`config.mk`:
```
export PLATFORM = asap7
export DESIGN_NAME = pwm_capture
export DESIGN_NICKNAME = d
export VERILOG_FILES = /design/src/rtl/pwm_capture.sv
export SDC_FILE = /design/constraint.sdc
export NUM_CORES = 1
export LEC_CHECK = 0
export BUFFER_PORTS_ARGS = -buffer_cell BUFx2_ASAP7_75t_R
export CORE_MARGIN = 1.2
export CORE_UTILIZATION = 55
export CORNER = TC
export CTS_BUF_LIST = BUFx4_ASAP7_75t_R BUFx8_ASAP7_75t_R BUFx16f_ASAP7_75t_R
export DETAILED_ROUTE_END_ITERATION = 16
export GPL_TIMING_DRIVEN = 0
export PLACE_DENSITY = 0.76
export SETUP_SLACK_MARGIN = 10.0
export SYNTH_ARGS = -nofsm -noshare
export SYNTH_HDL_FRONTEND = slang
export SYNTH_SLANG_ARGS = --single-unit
```
`constraint.sdc`:
```
# times in ps, capacitances in fF
create_clock -name clk -period 396 [get_ports clk]
set_clock_uncertainty 20 [all_clocks]
set_input_delay 59.4 -clock clk [delete_from_list [all_inputs] [get_ports clk]]
set_output_delay 59.4 -clock clk [all_outputs]
set_load 2 [all_outputs]
```
`src/rtl/pwm_capture.sv`:
```
// pwm_capture: measures high time and rise-to-rise period of one PWM line
// in tick_en units and offers {meas_high, meas_period} on a valid/ready port.
// A line with no rising edge for TIMEOUT ticks is flagged as stuck.
module pwm_capture #(
  parameter int CNT_W   = 12,
  parameter int TIMEOUT = 4095
) (
  input  logic             clk,
  input  logic             rst,
  input  logic             tick_en,
  input  logic             pwm_in,
  output logic [CNT_W-1:0] meas_high,
  output logic [CNT_W-1:0] meas_period,
  output logic             meas_overrun,
  output logic             meas_valid,
  input  logic             meas_ready,
  output logic             timeout,
  output logic             stuck_high
);

  localparam logic [CNT_W-1:0] TIMEOUT_C = CNT_W'(TIMEOUT);

  typedef enum logic [1:0] {IDLE, HIGH, LOW} state_t;

  state_t           state_reg, state_next;
  logic [CNT_W-1:0] hi_cnt_reg, hi_cnt_next;
  logic [CNT_W-1:0] per_cnt_reg, per_cnt_next;
  logic [CNT_W-1:0] hi_lat_reg, hi_lat_next;
  logic             timeout_next, stuck_next;
  logic             emit;

  logic sync1_reg, s_reg, s_prev_reg;
  logic rise, fall;
  logic [CNT_W-1:0] tick_inc;

  assign rise     = s_reg & ~s_prev_reg;
  assign fall     = ~s_reg & s_prev_reg;
  assign tick_inc = {{(CNT_W-1){1'b0}}, tick_en};

  // Two-flop synchronizer for the asynchronous PWM line plus one delayed copy for edge detection
  always_ff @(posedge clk or negedge rst) begin
    if (!rst) begin
      sync1_reg  <= 1'b0;
      s_reg      <= 1'b0;
      s_prev_reg <= 1'b0;
    end else begin
      sync1_reg  <= pwm_in;
      s_reg      <= sync1_reg;
      s_prev_reg <= s_reg;
    end
  end

  // FSM state and measurement counters
  always_ff @(posedge clk or negedge rst) begin
    if (!rst) begin
      state_reg   <= IDLE;
      hi_cnt_reg  <= '0;
      per_cnt_reg <= '0;
      hi_lat_reg  <= '0;
    end else begin
      state_reg   <= state_next;
      hi_cnt_reg  <= hi_cnt_next;
      per_cnt_reg <= per_cnt_next;
      hi_lat_reg  <= hi_lat_next;
    end
  end

  // Next-state logic: a rise always starts a new period (and wins over timeout);
  // the rise cycle itself is counted as the first tick of the new period
  always_comb begin
    state_next   = state_reg;
    hi_cnt_next  = hi_cnt_reg;
    per_cnt_next = per_cnt_reg;
    hi_lat_next  = hi_lat_reg;
    timeout_next = timeout;
    stuck_next   = stuck_high;
    emit         = 1'b0;
    if (rise) begin
      emit         = (state_reg == LOW);
      state_next   = HIGH;
      hi_cnt_next  = tick_inc;
      per_cnt_next = tick_inc;
      timeout_next = 1'b0;
      stuck_next   = 1'b0;
    end else if (per_cnt_reg == TIMEOUT_C) begin
      timeout_next = 1'b1;
      stuck_next   = s_reg;
      per_cnt_next = '0;
      hi_cnt_next  = '0;
      state_next   = IDLE;
    end else begin
      case (state_reg)
        HIGH: begin
          per_cnt_next = per_cnt_reg + tick_inc;
          if (fall) begin
            // fall cycle is already low time, so the high count stops here
            hi_lat_next = hi_cnt_reg;
            state_next  = LOW;
          end else begin
            hi_cnt_next = hi_cnt_reg + tick_inc;
          end
        end
        default: per_cnt_next = per_cnt_reg + tick_inc;
      endcase
    end
  end

  // Output register and valid/ready handshake; a new emit always loads fresh data
  always_ff @(posedge clk or negedge rst) begin
    if (!rst) begin
      meas_high    <= '0;
      meas_period  <= '0;
      meas_overrun <= 1'b0;
      meas_valid   <= 1'b0;
      timeout      <= 1'b0;
      stuck_high   <= 1'b0;
    end else begin
      timeout    <= timeout_next;
      stuck_high <= stuck_next;
      if (emit) begin
        meas_high    <= hi_lat_reg;
        meas_period  <= per_cnt_reg;
        meas_overrun <= meas_valid & ~meas_ready;
        meas_valid   <= 1'b1;
      end else if (meas_valid && meas_ready) begin
        meas_valid <= 1'b0;
      end
    end
  end

endmodule

```
* Yosys cells after proc, flatten, opt, wreduce, memory -nomap -nowiden
Cells that the tools add are included.
W data, S select, Z words.
** Storage, ports and cells
- Register bits after elaboration :: 69
- Bits of input ports :: 5
- Word-level logic and storage cells :: 52
** Operators by class
- Add/subtract/negate cells :: 2
- Equality and inequality tests :: 4
- Muxes and demuxes :: 17
- Bitwise logic cells :: 8
- Reduce and logical (&&, ||, !) cells :: 8
** Operators by type and width (count)
- $mux W12 :: 6
- $add A12 B1 Y12 :: 2
- $eq A12 B12 Y1 const B :: 1
- $mux W2 :: 4
- $mux W1 :: 7
- $reduce_bool A3 Y1 :: 2
- $not A1 Y1 :: 5
- $reduce_and A2 Y1 :: 2
- $reduce_and A4 Y1 :: 1
- $reduce_bool A2 Y1 :: 2
- $and A1 B1 Y1 :: 3
- $ne A3 B2 Y1 const B :: 1
- $eq A2 B1 Y1 const B :: 1
- $eq A2 B2 Y1 const B :: 1
- $logic_and A1 B1 Y1 :: 1

* Logic depth before layout (Yosys ltp)
Gate-level depths: netlist of run 1.
- Depth in word-level cells :: 6
- Gate-level depth with buffers :: 7
- Mapped depth without buffers :: 5

* Worst setup path after synthesis of run 1
No wires, ideal clock.
- Kind :: register -> register
- Start :: reg per_cnt_reg[2]
- End :: reg per_cnt_reg[9]
- Setup time :: 19.9 ps
- Arrival time :: 261.0 ps
- Required time :: 356.1 ps
- Slack :: 95.0 ps
- Cell stages (with the launch flop) :: 6
- Clock period less this slack :: 301.0 ps
- Cell sequence :: DFFASRHQNx1 OR4x1 OR4x2 OR4x1 NAND2x1 AND3x2
** Between the ends
- Word-level cells in the longest chain between the ends :: 3
** Ends and longest elaborated chain
- from (decl) :: line 27 : logic [CNT_W-1:0] per_cnt_reg, per_cnt_next;
- from (signal assigned) :: line 63 : per_cnt_reg <= per_cnt_next;
- $add A12 B1 Y12 / $eq A12 B12 Y1 (equally long branches) :: line 94, 103, 85
- $mux W12 * :: line 85 : end else if (per_cnt_reg == TIMEOUT_C) begin
- $mux W12 * :: line 78 : if (rise) begin
- via per_cnt_next[9] :: line 27
Mark *: on every way through the listed nets, which the timed path passes. The rest lies on a longest branch.
A chain may end at the register's enable or synchronous reset.

* Worst setup path after layout of run 1
- Start :: reg per_cnt_reg[6]
- End :: reg hi_lat_reg[6]
** Between the ends
- Word-level cells in the longest chain between the ends :: 3
** Ends and longest elaborated chain
- $eq A12 B12 Y1 :: line 85
- $not A1 Y1 (no line)
- $reduce_and A4 Y1 (no line)
- to (signal assigned) :: line 64 : hi_lat_reg <= hi_lat_next;
- to (decl) :: line 28 : logic [CNT_W-1:0] hi_lat_reg, hi_lat_next;
Every way passes these cells.

==> metrics.txt, run 1 <==
status=finished, final reports clean; post-synth top area share=0.577; Detailed Route Iter0 Violations=67; Worst-Margin Slew=60.6 ps; Tcrit/Tclk final=0.797; wire length on M4=62 um; setup TNS=0 ps; Worst setup EP type=flip-flop; worst-case clock buffer depth=2; Crit path max-delay family=simple AND/OR/NAND/NOR gates; Worst R2R Start=per_cnt_reg[6]$_DFF_PN0_; YS warnings=1; count of state elements after synthesis=69; Ports=33; cell area after layout=55.1 sq um; Leak=36.8 nW; Synth area leaders=DFFASRHQNx1 58%, OA21x2 6.5%, NAND2x1 5.4%; final slew viol count=0; die width=11.5 um; Post-Route WL=741 um; TritonCTS buffer count=9; Nets=404; fmax=3170 MHz; vias in the first global route=2,654; Unique masters post-synth=29; fin worst setup slack=80.4 ps; startpoint types=flip-flop; FF-to-FF End=hi_lat_reg[6]$_DFFE_PN0P_; largest net degree at the start of global routing=70; RD Place Congestion=0.578; area grow syn2layout=21.6%; slew margin rel.=0.811; core region area=80.4 sq um; CTS tree=built; Overflow after GRT=0; syn_area_per_cell=0.162 sq um; Crit Path Class=flip-flop to flip-flop; minimum clock period=316 ps; Clk pin slew, worst setup/hold paths=23 ps; Final Setup Violations=0; largest area contributor in the netlist=DFFASRHQNx1; vias per cell=6.08; Clk Latency, worst-skew pair=63 ps; first-pass GRT wire length=1230 um; reg-to-reg setup timing slack=80 ps; Mapped Cells=280; die height=11.5 um; FF-to-FF path depth=6; Final Hold Viols=0; share of cells above drive strength 1=0.342; CP Buf/Inv Count=1; TritonRoute pass-1 iters=4; post-place setup slack=81.8 ps; Detailed Place HPWL=529 um; M3 WL post-DR=379 um; initial core utilization=0.564; wire per inst=1.58 um; Pwr Total=0.624 mW; CTS sink cnt=69; sequential-to-total area share from yosys stat=0.577; antenna cell count=0; VDD IR max=0.00280 V; Die Footprint=132 sq um; most frequent cells in the layout=69 x DFFASRHQNx1, 69 x TIEHIx1, 45 x BUFx2; RSZ-0062 raised after global routing=false; Critical Path Max Stage Delay=83 ps; Worst Hold Class=primary input to asynchronous set/reset pin; root buf cell=BUFx4; Pwr per Cell Area=11,300 nW/um^2; Port Buffers=32; Cell Area, Placed=52.5 sq um; DRC=0; Worst Path Max Fanout=10; site row count=33; required time of the critical path=420 ps; post-layout util=0.686; crit path cell chain=OR4x1 -> OR3x2 -> AND4x2 -> BUFx3 -> AND2x2 -> AOI21x1; Detail Route Antenna Nets=0; GRT Resource Usage Total=0.0720; critical path arrival=340 ps; htree depth=3; post-synth design cell area=45.3 sq um; DRT M2 WL=278 um; CP max stage cell=DFFASRHQNx1; vias=2,856; max-cap violations=0
worst reg2reg max path, stage delays in order (launching register included):
cell and delay, ps:
DFFASRHQNx1 83, OR4x1 52, OR3x2 48, AND4x2 29, BUFx3 27, AND2x2 26
AOI21x1 12
where the power goes:
group / leakage (nW) / switching [mW] / total [mW] / internal [mW]
sequential: 11.4 / 0.0365 / 0.299 / 0.263
clock: 1.71 / 0.0748 / 0.126 / 0.0515
combinational: 23.6 / 0.0977 / 0.199 / 0.101
worst max path at each step:
stage	end	cells after the start	startpoint
floorplan	per_cnt_reg[9]$_DFF_PN0_	5	per_cnt_reg[2]$_DFF_PN0_
global placement	hi_lat_reg[5]$_DFFE_PN0P_	6	per_cnt_reg[6]$_DFF_PN0_
detailed placement	hi_cnt_reg[3]$_DFFE_PN0P_	7	tick_en
CTS	hi_lat_reg[10]$_DFFE_PN0P_	6	per_cnt_reg[6]$_DFF_PN0_
global route	hi_lat_reg[10]$_DFFE_PN0P_	6	per_cnt_reg[6]$_DFF_PN0_
finish	hi_lat_reg[6]$_DFFE_PN0P_	6	per_cnt_reg[6]$_DFF_PN0_
metal layers:
layer  part of all wire  track usage  vias to the layer above
M5                0.028       0.0195                        0
M7                    0            0                        -
M3                 0.51        0.144                      131
M4                0.084       0.0260                       23
M6                    0            0                        0
M1                    -            -                     1088
M2                 0.38        0.163                     1614
Yosys cell counts:
master        n
NOR2x1        1
INVx2         2
OR2x2         3
TIEHIx1       1
OR3x1        10
AND4x2        1
OA21x2       29
BUFx2         7
AO21x1        4
BUFx4f        1
AND2x2       20
DFFASRHQNx1  69
OR5x2         1
OR3x2         1
BUFx3         3
OR5x1         1
XOR2x2        6
AOI21x1      16
INVx1        34
OR4x2         1
NAND2x1      28
OR4x1         8
AND2x4        1
OA211x2       4
OAI21x1      14
AO211x2       1
AND3x1       11
AND4x1        1
AND3x2        1
cell type report:
type / count / area (sq um)
Buffer: 11 / 0.889
Clock buffer: 10 / 1.02
Clock inverter: 6 / 0.467
Fill cell: 427 / 25.3
Inverter: 36 / 1.60
Multi-Input combinational cell: 163 / 16.6
Sequential cell: 69 / 26.2
Tap cell: 66 / 1.92
Tie cell: 69 / 3.02
Timing Repair Buffer: 40 / 3.41
cells by family after synthesis:
logic type | synth area share
flops | 0.577
other cells | 0.000966
buf+inv | 0.0550
compound gates | 0.166
xor+xnor | 0.0212
simple gates | 0.180
per-stage QoR:
| stage | cells | hold slack [ps] |
|---|---|---|
| 3_3_place_gp | 446 | 27.9 |
| 2_1_floorplan | 348 | 18.2 |
| 5_1_grt | 470 | 7.36 |
| 3_5_place_dp | 446 | 29.8 |
| 6_report | 470 | 9.21 |
| 4_1_cts | 465 | 0.688 |
timing repair:
item | CTS | global route
gates resized for setup | 0 | 0
hold buffers | 3 | 3
hold endpoints to repair | 3 | 14
setup buffers | 0 | 0
Note: power is estimated with default switching activity, not from simulation.
==> run 2: changes to the inputs <==
--- a/config.mk
+++ b/config.mk
@@ -5,14 +5,15 @@
 export SDC_FILE = /design/constraint.sdc
 export NUM_CORES = 1
 export LEC_CHECK = 0
+export ABC_AREA = 1
 export BUFFER_PORTS_ARGS = -buffer_cell BUFx2_ASAP7_75t_R
 export CORE_MARGIN = 1.2
-export CORE_UTILIZATION = 55
+export CORE_UTILIZATION = 54
 export CORNER = TC
 export CTS_BUF_LIST = BUFx4_ASAP7_75t_R BUFx8_ASAP7_75t_R BUFx16f_ASAP7_75t_R
 export DETAILED_ROUTE_END_ITERATION = 16
 export GPL_TIMING_DRIVEN = 0
-export PLACE_DENSITY = 0.76
+export PLACE_DENSITY = 0.78
 export SETUP_SLACK_MARGIN = 10.0
 export SYNTH_ARGS = -nofsm -noshare
 export SYNTH_HDL_FRONTEND = slang
==> constraint.sdc (replaced) <==
# times in ps, capacitances in fF
create_clock -name clk -period 280 [get_ports clk]
set_clock_uncertainty 20 [all_clocks]
set_input_delay 42 -clock clk [delete_from_list [all_inputs] [get_ports clk]]
set_output_delay 42 -clock clk [all_outputs]
set_load 2 [all_outputs]
==> run 2 against run 1 <==
- synthesized cell count grew 30%
- via count grew 24%
- die area grew 12%
- largest cell class unchanged
- sequential power grew 12%
==> metrics.txt, run 2 <==
status=finished, final reports clean; wire per inst=1.54 um (-2.3%); most frequent cell after synthesis=DFFASRHQNx1; largest family of logic cells by synthesized area=simple AND/OR/NAND/NOR gates; grt M3 use=0.142 (-0.00276); Detailed Route Iter0 Violations=102 (+52%); initial core utilization=0.562 (-0.00209); syn_area_per_cell=0.141 sq um (-13%); post-synth top area share=0.510 (-0.0676); most frequent cells in the layout=69 x DFFASRHQNx1, 69 x TIEHIx1, 64 x INVx1; fill count=436 (+2.1%); Synth area leaders=DFFASRHQNx1 51%, NOR2x1 9.7%, NAND2x1 7.5%; WP depth=8 (+2); RSZ-0062 raised after global routing=true; TritonRoute pass-1 iters=4 (unchanged); CP Buf/Inv Count=1 (unchanged); Main synth FF type=DFFASRHQNx1; Crit Path Class=flip-flop to flip-flop; Top Usage Layer GRT=M2; sequential-to-total area share from yosys stat=0.510 (-0.0676); wire length on M4=94 um (+52%); M3 WL post-DR=460 um (+21%); vias in the first global route=3,120 (+18%); count of state elements after synthesis=69 (unchanged); GR Util M4=0.0270 (+0.000987); CP max stage cell=DFFASRHQNx1; most used cell, CP=NOR2x2; Internal=0.505 mW (+22%); Clk Latency, worst-skew pair=62 ps (about the same); RD Place Congestion=0.554 (-4.2%); YS warnings=1 (unchanged); Port Buffers=31 (-3.1%); GRT Resource Usage Total=0.0746 (+0.00261); Unique masters post-synth=27 (-6.9%); crit path cell chain=NOR2x2 -> NAND2x2 -> NOR2x2 -> AOI21x1 -> AND2x2 -> BUFx6f -> NAND2x1 -> OAI21x1; area grow syn2layout=27.2%; fmax=3690 MHz (+17%); vias=3,534 (+24%); Clk pwr share=0.250 (+0.048); VDD IR max=0.00571 V (+100%); required time of the critical path=304 ps (-116 ps); site row count=35 (+6.1%); minimum clock period=271 ps (-44.8 ps); Final Hold Viols=0 (unchanged); Mapped Cells=364 (+30%); post-synthesis compound-gate area fraction=0.142 (-0.0242); Post-Route WL=918 um (+24%); combinational share of power=0.326 (+0.008); TritonCTS buffer count=9 (unchanged); CTS sink cnt=69 (unchanged); synth cell count leaders=69 x DFFASRHQNx1, 64 x INVx1, 57 x NOR2x1, 44 x NAND2x1, 33 x AO21x1; critical path arrival=295 ps (-45 ps); Overflow after GRT=0 (unchanged); Detail Route Antenna Nets=0 (unchanged); Worst Path Max Fanout=5 (-5); Switching Power=0.285 mW (+36%); Worst setup EP type=flip-flop; Ports=33 (unchanged); sequential power share=0.424 (-0.055); CTS tree=built; grt M2 use=0.184 (+0.0218); Pwr per Cell Area=12,100 nW/um^2 (+6.8%); adder-cell share of the synthesized area=0 (unchanged); antenna cell count=0 (unchanged); FF-to-FF path depth=8 (+2); DRC=0 (unchanged); Worst-Margin Slew=59.9 ps (-0.687 ps); Die Footprint=148 sq um (+12%); die width=12.1 um (+5.9%); simple logic cell fraction of the synthesized area=0.255 (+0.0753); Clk pin slew, worst setup/hold paths=25 ps (+2 ps); Detailed Place HPWL=634 um (+20%); max-cap violations=0 (unchanged); Worst Hold Class=primary input to asynchronous set/reset pin; DRT M2 WL=349 um (+26%); FF-to-FF End=hi_cnt_reg[11]$_DFFE_PN0P_; Tcrit/Tclk final=0.967 (+0.170); vias per cell=5.93 (-2.4%); slew margin rel.=0.813 (+0.00215); FFs w/ async S/R, synth=1.00 (unchanged); Worst R2R Start=per_cnt_reg[6]$_DFF_PN0_; Critical Path Max Stage Delay=71 ps (-12 ps); final slew viol count=0 (unchanged); core region area=91.3 sq um (+14%); Nets=526 (+30%); Leak=47.8 nW (+30%); reg-to-reg setup timing slack=9 ps (-71 ps); root buf cell=BUFx4; worst-case clock buffer depth=2 (unchanged); largest area contributor in the netlist=DFFASRHQNx1; die height=12.1 um (+5.9%); setup TNS=0 ps (unchanged); Final Setup Violations=0 (unchanged); first-pass GRT wire length=1440 um (+17%); share of cells above drive strength 1=0.270 (-0.0716); post-synth design cell area=51.3 sq um (+13%); Sw Ratio=0.361 (+0.0256); startpoint types=flip-flop; XOR/XNOR share of the synthesized area=0.00938 (-0.0119); htree depth=3 (unchanged); largest net degree at the start of global routing=70 (unchanged); Multi-input gate area=21.3 sq um (+28%); Pwr Total=0.789 mW (+26%); Crit path max-delay family=simple AND/OR/NAND/NOR gates; hold_ws=7.06 ps (-2.15 ps); Reg area=26.2 sq um (unchanged)
[run 2: cell count changes after synthesis, moves of 5 or more]
cell | previous run | this run
AND2x2 | 20 | 4
AND3x1 | 11 | 16
AO21x1 | 4 | 33
AOI21x1 | 16 | 11
INVx1 | 34 | 64
NAND2x1 | 28 | 44
NAND3x1 | 0 | 7
NOR2x1 | 1 | 57
OA21x2 | 29 | 12
OR3x1 | 10 | 3
OR4x1 | 8 | 1
[run 2: worst max path at each step]
stage / from / to
2_1_floorplan: per_cnt_reg[8]$_DFF_PN0_ / hi_cnt_reg[0]$_DFFE_PN0P_
3_3_place_gp: per_cnt_reg[8]$_DFF_PN0_ / hi_cnt_reg[10]$_DFFE_PN0P_
3_5_place_dp: per_cnt_reg[8]$_DFF_PN0_ / hi_cnt_reg[11]$_DFFE_PN0P_
4_1_cts: per_cnt_reg[4]$_DFF_PN0_ / hi_cnt_reg[11]$_DFFE_PN0P_
5_1_grt: per_cnt_reg[1]$_DFF_PN0_ / hi_cnt_reg[11]$_DFFE_PN0P_
6_report: per_cnt_reg[6]$_DFF_PN0_ / hi_cnt_reg[11]$_DFFE_PN0P_
[run 2: stage by stage]
stage	instance area, sq um	setup WS, ps	instances	util
6_report	65.3	9.18	596	0.714
5_1_grt	65.3	0.604	596	0.714
4_1_cts	62.0	8.90	566	0.678
3_5_place_dp	58.6	-26.1	533	0.641
3_3_place_gp	58.6	-19.7	533	0.641
2_1_floorplan	54.3	0.0729	432	-
[run 2: layout make-up]
cell class,count,area share
Timing Repair Buffer,78,0.102
Clock inverter,6,0.00871
Tie cell,69,0.0462
Multi-Input combinational cell,214,0.326
Buffer,13,0.0223
Sequential cell,69,0.401
Clock buffer,10,0.0168
Inverter,67,0.0458
Tap cell,70,0.0313
[run 2: cells by family (layout without fill, tap and decap cells)]
kind of cell | Yosys count | after routing
and+or+nand+nor | 139 | 139
DFF | 69 | 69
buffers and inverters | 80 | 174
AOI/OAI and AO/OA | 72 | 72
xor gates and xnor gates | 3 | 3
other | 1 | 69
[run 2: per-layer routing]
| metal | vias to the layer above | part of all wire |
|---|---|---|
| M1 | 1365 | - |
| M2 | 1954 | 0.38 |
| M3 | 197 | 0.50 |
| M4 | 18 | 0.10 |
| M5 | 0 | 0.016 |
| M6 | 0 | 0 |
| M7 | - | 0 |
[run 2: what timing repair did]
action                     4_1_cts  5_1_grt
setup endpoints to repair       49       25
hold endpoints to repair         2       15
resized for setup                8       10
hold buffers                     5        4
pin swaps                        4       15
gates cloned                     0        2
setup buffers                   12       22
[run 2: tightest hold or removal path, stage by stage]
cell     delay [ps]
BUFx2            13
BUFx2            16
BUFx2            25
BUFx12f          24
[run 2: power by group through the flow]
stage / combinational, mW / sequential (mW) / clock [mW]
2_1_floorplan: 0.173 / 0.339 / 0
3_3_place_gp: 0.222 / 0.343 / 0
3_5_place_dp: 0.225 / 0.344 / 0
4_1_cts: 0.234 / 0.335 / 0.198
5_1_grt: 0.272 / 0.338 / 0.210
6_report: 0.257 / 0.334 / 0.198
==> run 3: changes to the inputs <==
--- a/config.mk
+++ b/config.mk
@@ -5,15 +5,15 @@
 export SDC_FILE = /design/constraint.sdc
 export NUM_CORES = 1
 export LEC_CHECK = 0
-export ABC_AREA = 1
+export ABC_AREA = 0
 export BUFFER_PORTS_ARGS = -buffer_cell BUFx2_ASAP7_75t_R
 export CORE_MARGIN = 1.2
-export CORE_UTILIZATION = 54
+export CORE_UTILIZATION = 53
 export CORNER = TC
 export CTS_BUF_LIST = BUFx4_ASAP7_75t_R BUFx8_ASAP7_75t_R BUFx16f_ASAP7_75t_R
 export DETAILED_ROUTE_END_ITERATION = 16
 export GPL_TIMING_DRIVEN = 0
-export PLACE_DENSITY = 0.78
+export PLACE_DENSITY = 0.77
 export SETUP_SLACK_MARGIN = 10.0
 export SYNTH_ARGS = -nofsm -noshare
 export SYNTH_HDL_FRONTEND = slang
==> run 3 against run 2 <==
- clock power shrank 3%
- critical endpoint is now per_cnt_reg[9]$_DFF_PN0_
- via count down 12%
- critical path type unchanged
- sequential cell count stayed put
- sequential share of layout area rose by 4.1 points
- worst setup slack worse by 9.1 ps
- wire length down 13%
- worst hold slack gained 3.3 ps
- count of clock-buffer cells in the layout is 2 higher
- first-iteration DRC count decreased by 36%
- critical path depth down 3
- highest routed layer unchanged
==> metrics.txt, run 3 (synthesis results as in run 1) <==
M3 WL post-DR=412 um (-10%); reg-to-reg setup timing slack=0.04 ps (-9 ps); first-pass GRT wire length=1300 um (-9.7%); vias in the first global route=2,851 (-8.6%); Clk pin slew, worst setup/hold paths=21 ps (-4 ps); critical path arrival=305 ps (+9 ps); worst-case clock buffer depth=2 (unchanged); FF-to-FF End=per_cnt_reg[9]$_DFF_PN0_; Tcrit/Tclk final=1.00 (+0.0327); vias per cell=6.17 (+4.1%); combinational share of power=0.337 (+0.011); Post-Route WL=795 um (-13%); Hold Crit Depth=4; Final Setup Violations=0 (unchanged); GRT Resource Usage Total=0.0736 (-0.000993); Port Buffers=32 (+3.2%); share of cells above drive strength 1=0.394 (+0.124); VDD IR max=0.00443 V (-22%); CTS tree=built; die width=11.6 um (-4.1%); Clk Latency, worst-skew pair=62 ps (about the same); Nets=439 (-17%); RD Place Congestion=0.544 (-1.7%); htree depth=3 (unchanged); fmax=3570 MHz (-3.3%); Internal=0.624 mW (+24%); TritonCTS buffer count=9 (unchanged); TritonRoute pass-1 iters=2 (-2); post-layout util=0.724 (+0.00944); sequential power share=0.454 (+0.030); Worst-Margin Slew=90.6 ps (+30.7 ps); largest net degree at the start of global routing=70 (unchanged); antenna cell count=0 (unchanged); core region area=81.8 sq um (-10%); final std cells w/o fill=505 (-15%); startpoint types=flip-flop; Crit Path Class=flip-flop to flip-flop; slew margin rel.=0.717 (-0.0960); max-cap violations=0 (unchanged); Worst setup EP type=flip-flop; initial core utilization=0.554 (-0.00786); site row count=33 (-5.7%); Final Hold Viols=0 (unchanged); die height=11.6 um (-4.1%); area grow syn2layout=30.7%; required time of the critical path=305 ps (about the same); hold endpoint=sync1_reg$_DFF_PN0_; FF-to-FF path depth=5 (-3); minimum clock period=280 ps (+9.14 ps); wire length on M4=69 um (-27%); Switching Power=0.296 mW (+4.1%); Detailed Route Iter0 Violations=65 (-36%); RSZ-0062 raised after global routing=true; Leak=45.0 nW (-5.9%); Clk pwr share=0.209 (-0.041); wire per inst=1.57 um (+2.2%); final slew viol count=0 (unchanged); status=finished, final reports clean; Ports=33 (unchanged); hold_ws=10.4 ps (+3.31 ps); most frequent cells in the layout=69 x DFFASRHQNx1, 69 x TIEHIx1, 43 x BUFx2; Die Footprint=136 sq um (-8.1%); DRT M2 WL=291 um (-17%); Worst Path Max Fanout=5 (unchanged); vias=3,116 (-12%); root buf cell=BUFx4; DRC=0 (unchanged); Detail Route Antenna Nets=0 (unchanged); CTS sink cnt=69 (unchanged); Worst R2R Start=per_cnt_reg[1]$_DFF_PN0_; Pwr per Cell Area=15,600 nW/um^2 (+29%); setup TNS=0 ps (unchanged); Worst Hold Class=primary input to flip-flop; Cells after DPL=446 (-16%); Detailed Place HPWL=517 um (-18%); HP Start=pwm_in; Sw Ratio=0.322 (-0.0388); Overflow after GRT=0 (unchanged)
[run 3: routing by layer]
| metal | GRT usage | up-vias | part of all wire |
|---|---|---|---|
| M4 | 0.0224 | 27 | 0.087 |
| M3 | 0.149 | 166 | 0.52 |
| M6 | 0 | 0 | 0 |
| M7 | 0 | - | 0 |
| M5 | 0.0231 | 0 | 0.026 |
| M1 | - | 1158 | - |
| M2 | 0.167 | 1765 | 0.37 |
[run 3: per-stage QoR]
step / total power [mW] / worst slack [ps] / area (sq um)
finish: 0.921 / 0.0400 / 59.2
global route: 0.951 / -4.65 / 59.2
CTS: 0.921 / -1.45 / 57.9
detailed placement: 0.715 / -31.7 / 53.2
global placement: 0.711 / -29.1 / 53.2
floorplan: 0.626 / -13.5 / 48.9
[run 3: repair_timing]
item                                   in CTS  in global routing
setup endpoints to repair                  51                 39
pin swaps                                   9                 10
endpoints found under the hold margin       5                 21
gates cloned                                1                  0
hold buffers                                7                  4
setup buffers                              27                  4
gates resized for setup                    10                  4
[run 3: power groups by stage]
| stage | registers [mW] | clock network (mW) | logic [mW] |
|---|---|---|---|
| after global routing | 0.423 | 0.202 | 0.327 |
| after global placement | 0.432 | 0 | 0.279 |
| final | 0.418 | 0.193 | 0.310 |
| after CTS | 0.419 | 0.193 | 0.310 |
| after detailed placement | 0.433 | 0 | 0.282 |
| after floorplan | 0.426 | 0 | 0.200 |
[run 3: area by class of cell]
class | count | area (sq um)
tap | 66 | 1.92
multi-input combinational | 163 | 17.2
buffer | 9 | 0.991
timing repair buffer | 77 | 6.63
clock buffer | 12 | 1.37
tie | 69 | 3.02
inverter | 36 | 1.60
sequential | 69 | 26.2
fill | 416 | 22.6
clock inverter | 4 | 0.262
[run 3: worst max-delay path by stage]
stage,from,endpoint,depth (start not counted)
3_3_place_gp,per_cnt_reg[6]$_DFF_PN0_,hi_lat_reg[11]$_DFFE_PN0P_,6
5_1_grt,per_cnt_reg[6]$_DFF_PN0_,hi_lat_reg[9]$_DFFE_PN0P_,6
6_report,per_cnt_reg[1]$_DFF_PN0_,per_cnt_reg[9]$_DFF_PN0_,5
3_5_place_dp,per_cnt_reg[6]$_DFF_PN0_,hi_lat_reg[9]$_DFFE_PN0P_,6
4_1_cts,per_cnt_reg[7]$_DFF_PN0_,hi_lat_reg[9]$_DFFE_PN0P_,6
2_1_floorplan,per_cnt_reg[2]$_DFF_PN0_,per_cnt_reg[9]$_DFF_PN0_,5
[run 3: critical path: stages (launching register included)]
cell,delay (ps)
DFFASRHQNx1,64
OR4x1,45
OR4x2,50
OR4x1,42
NAND2x1,13
AND3x2,28
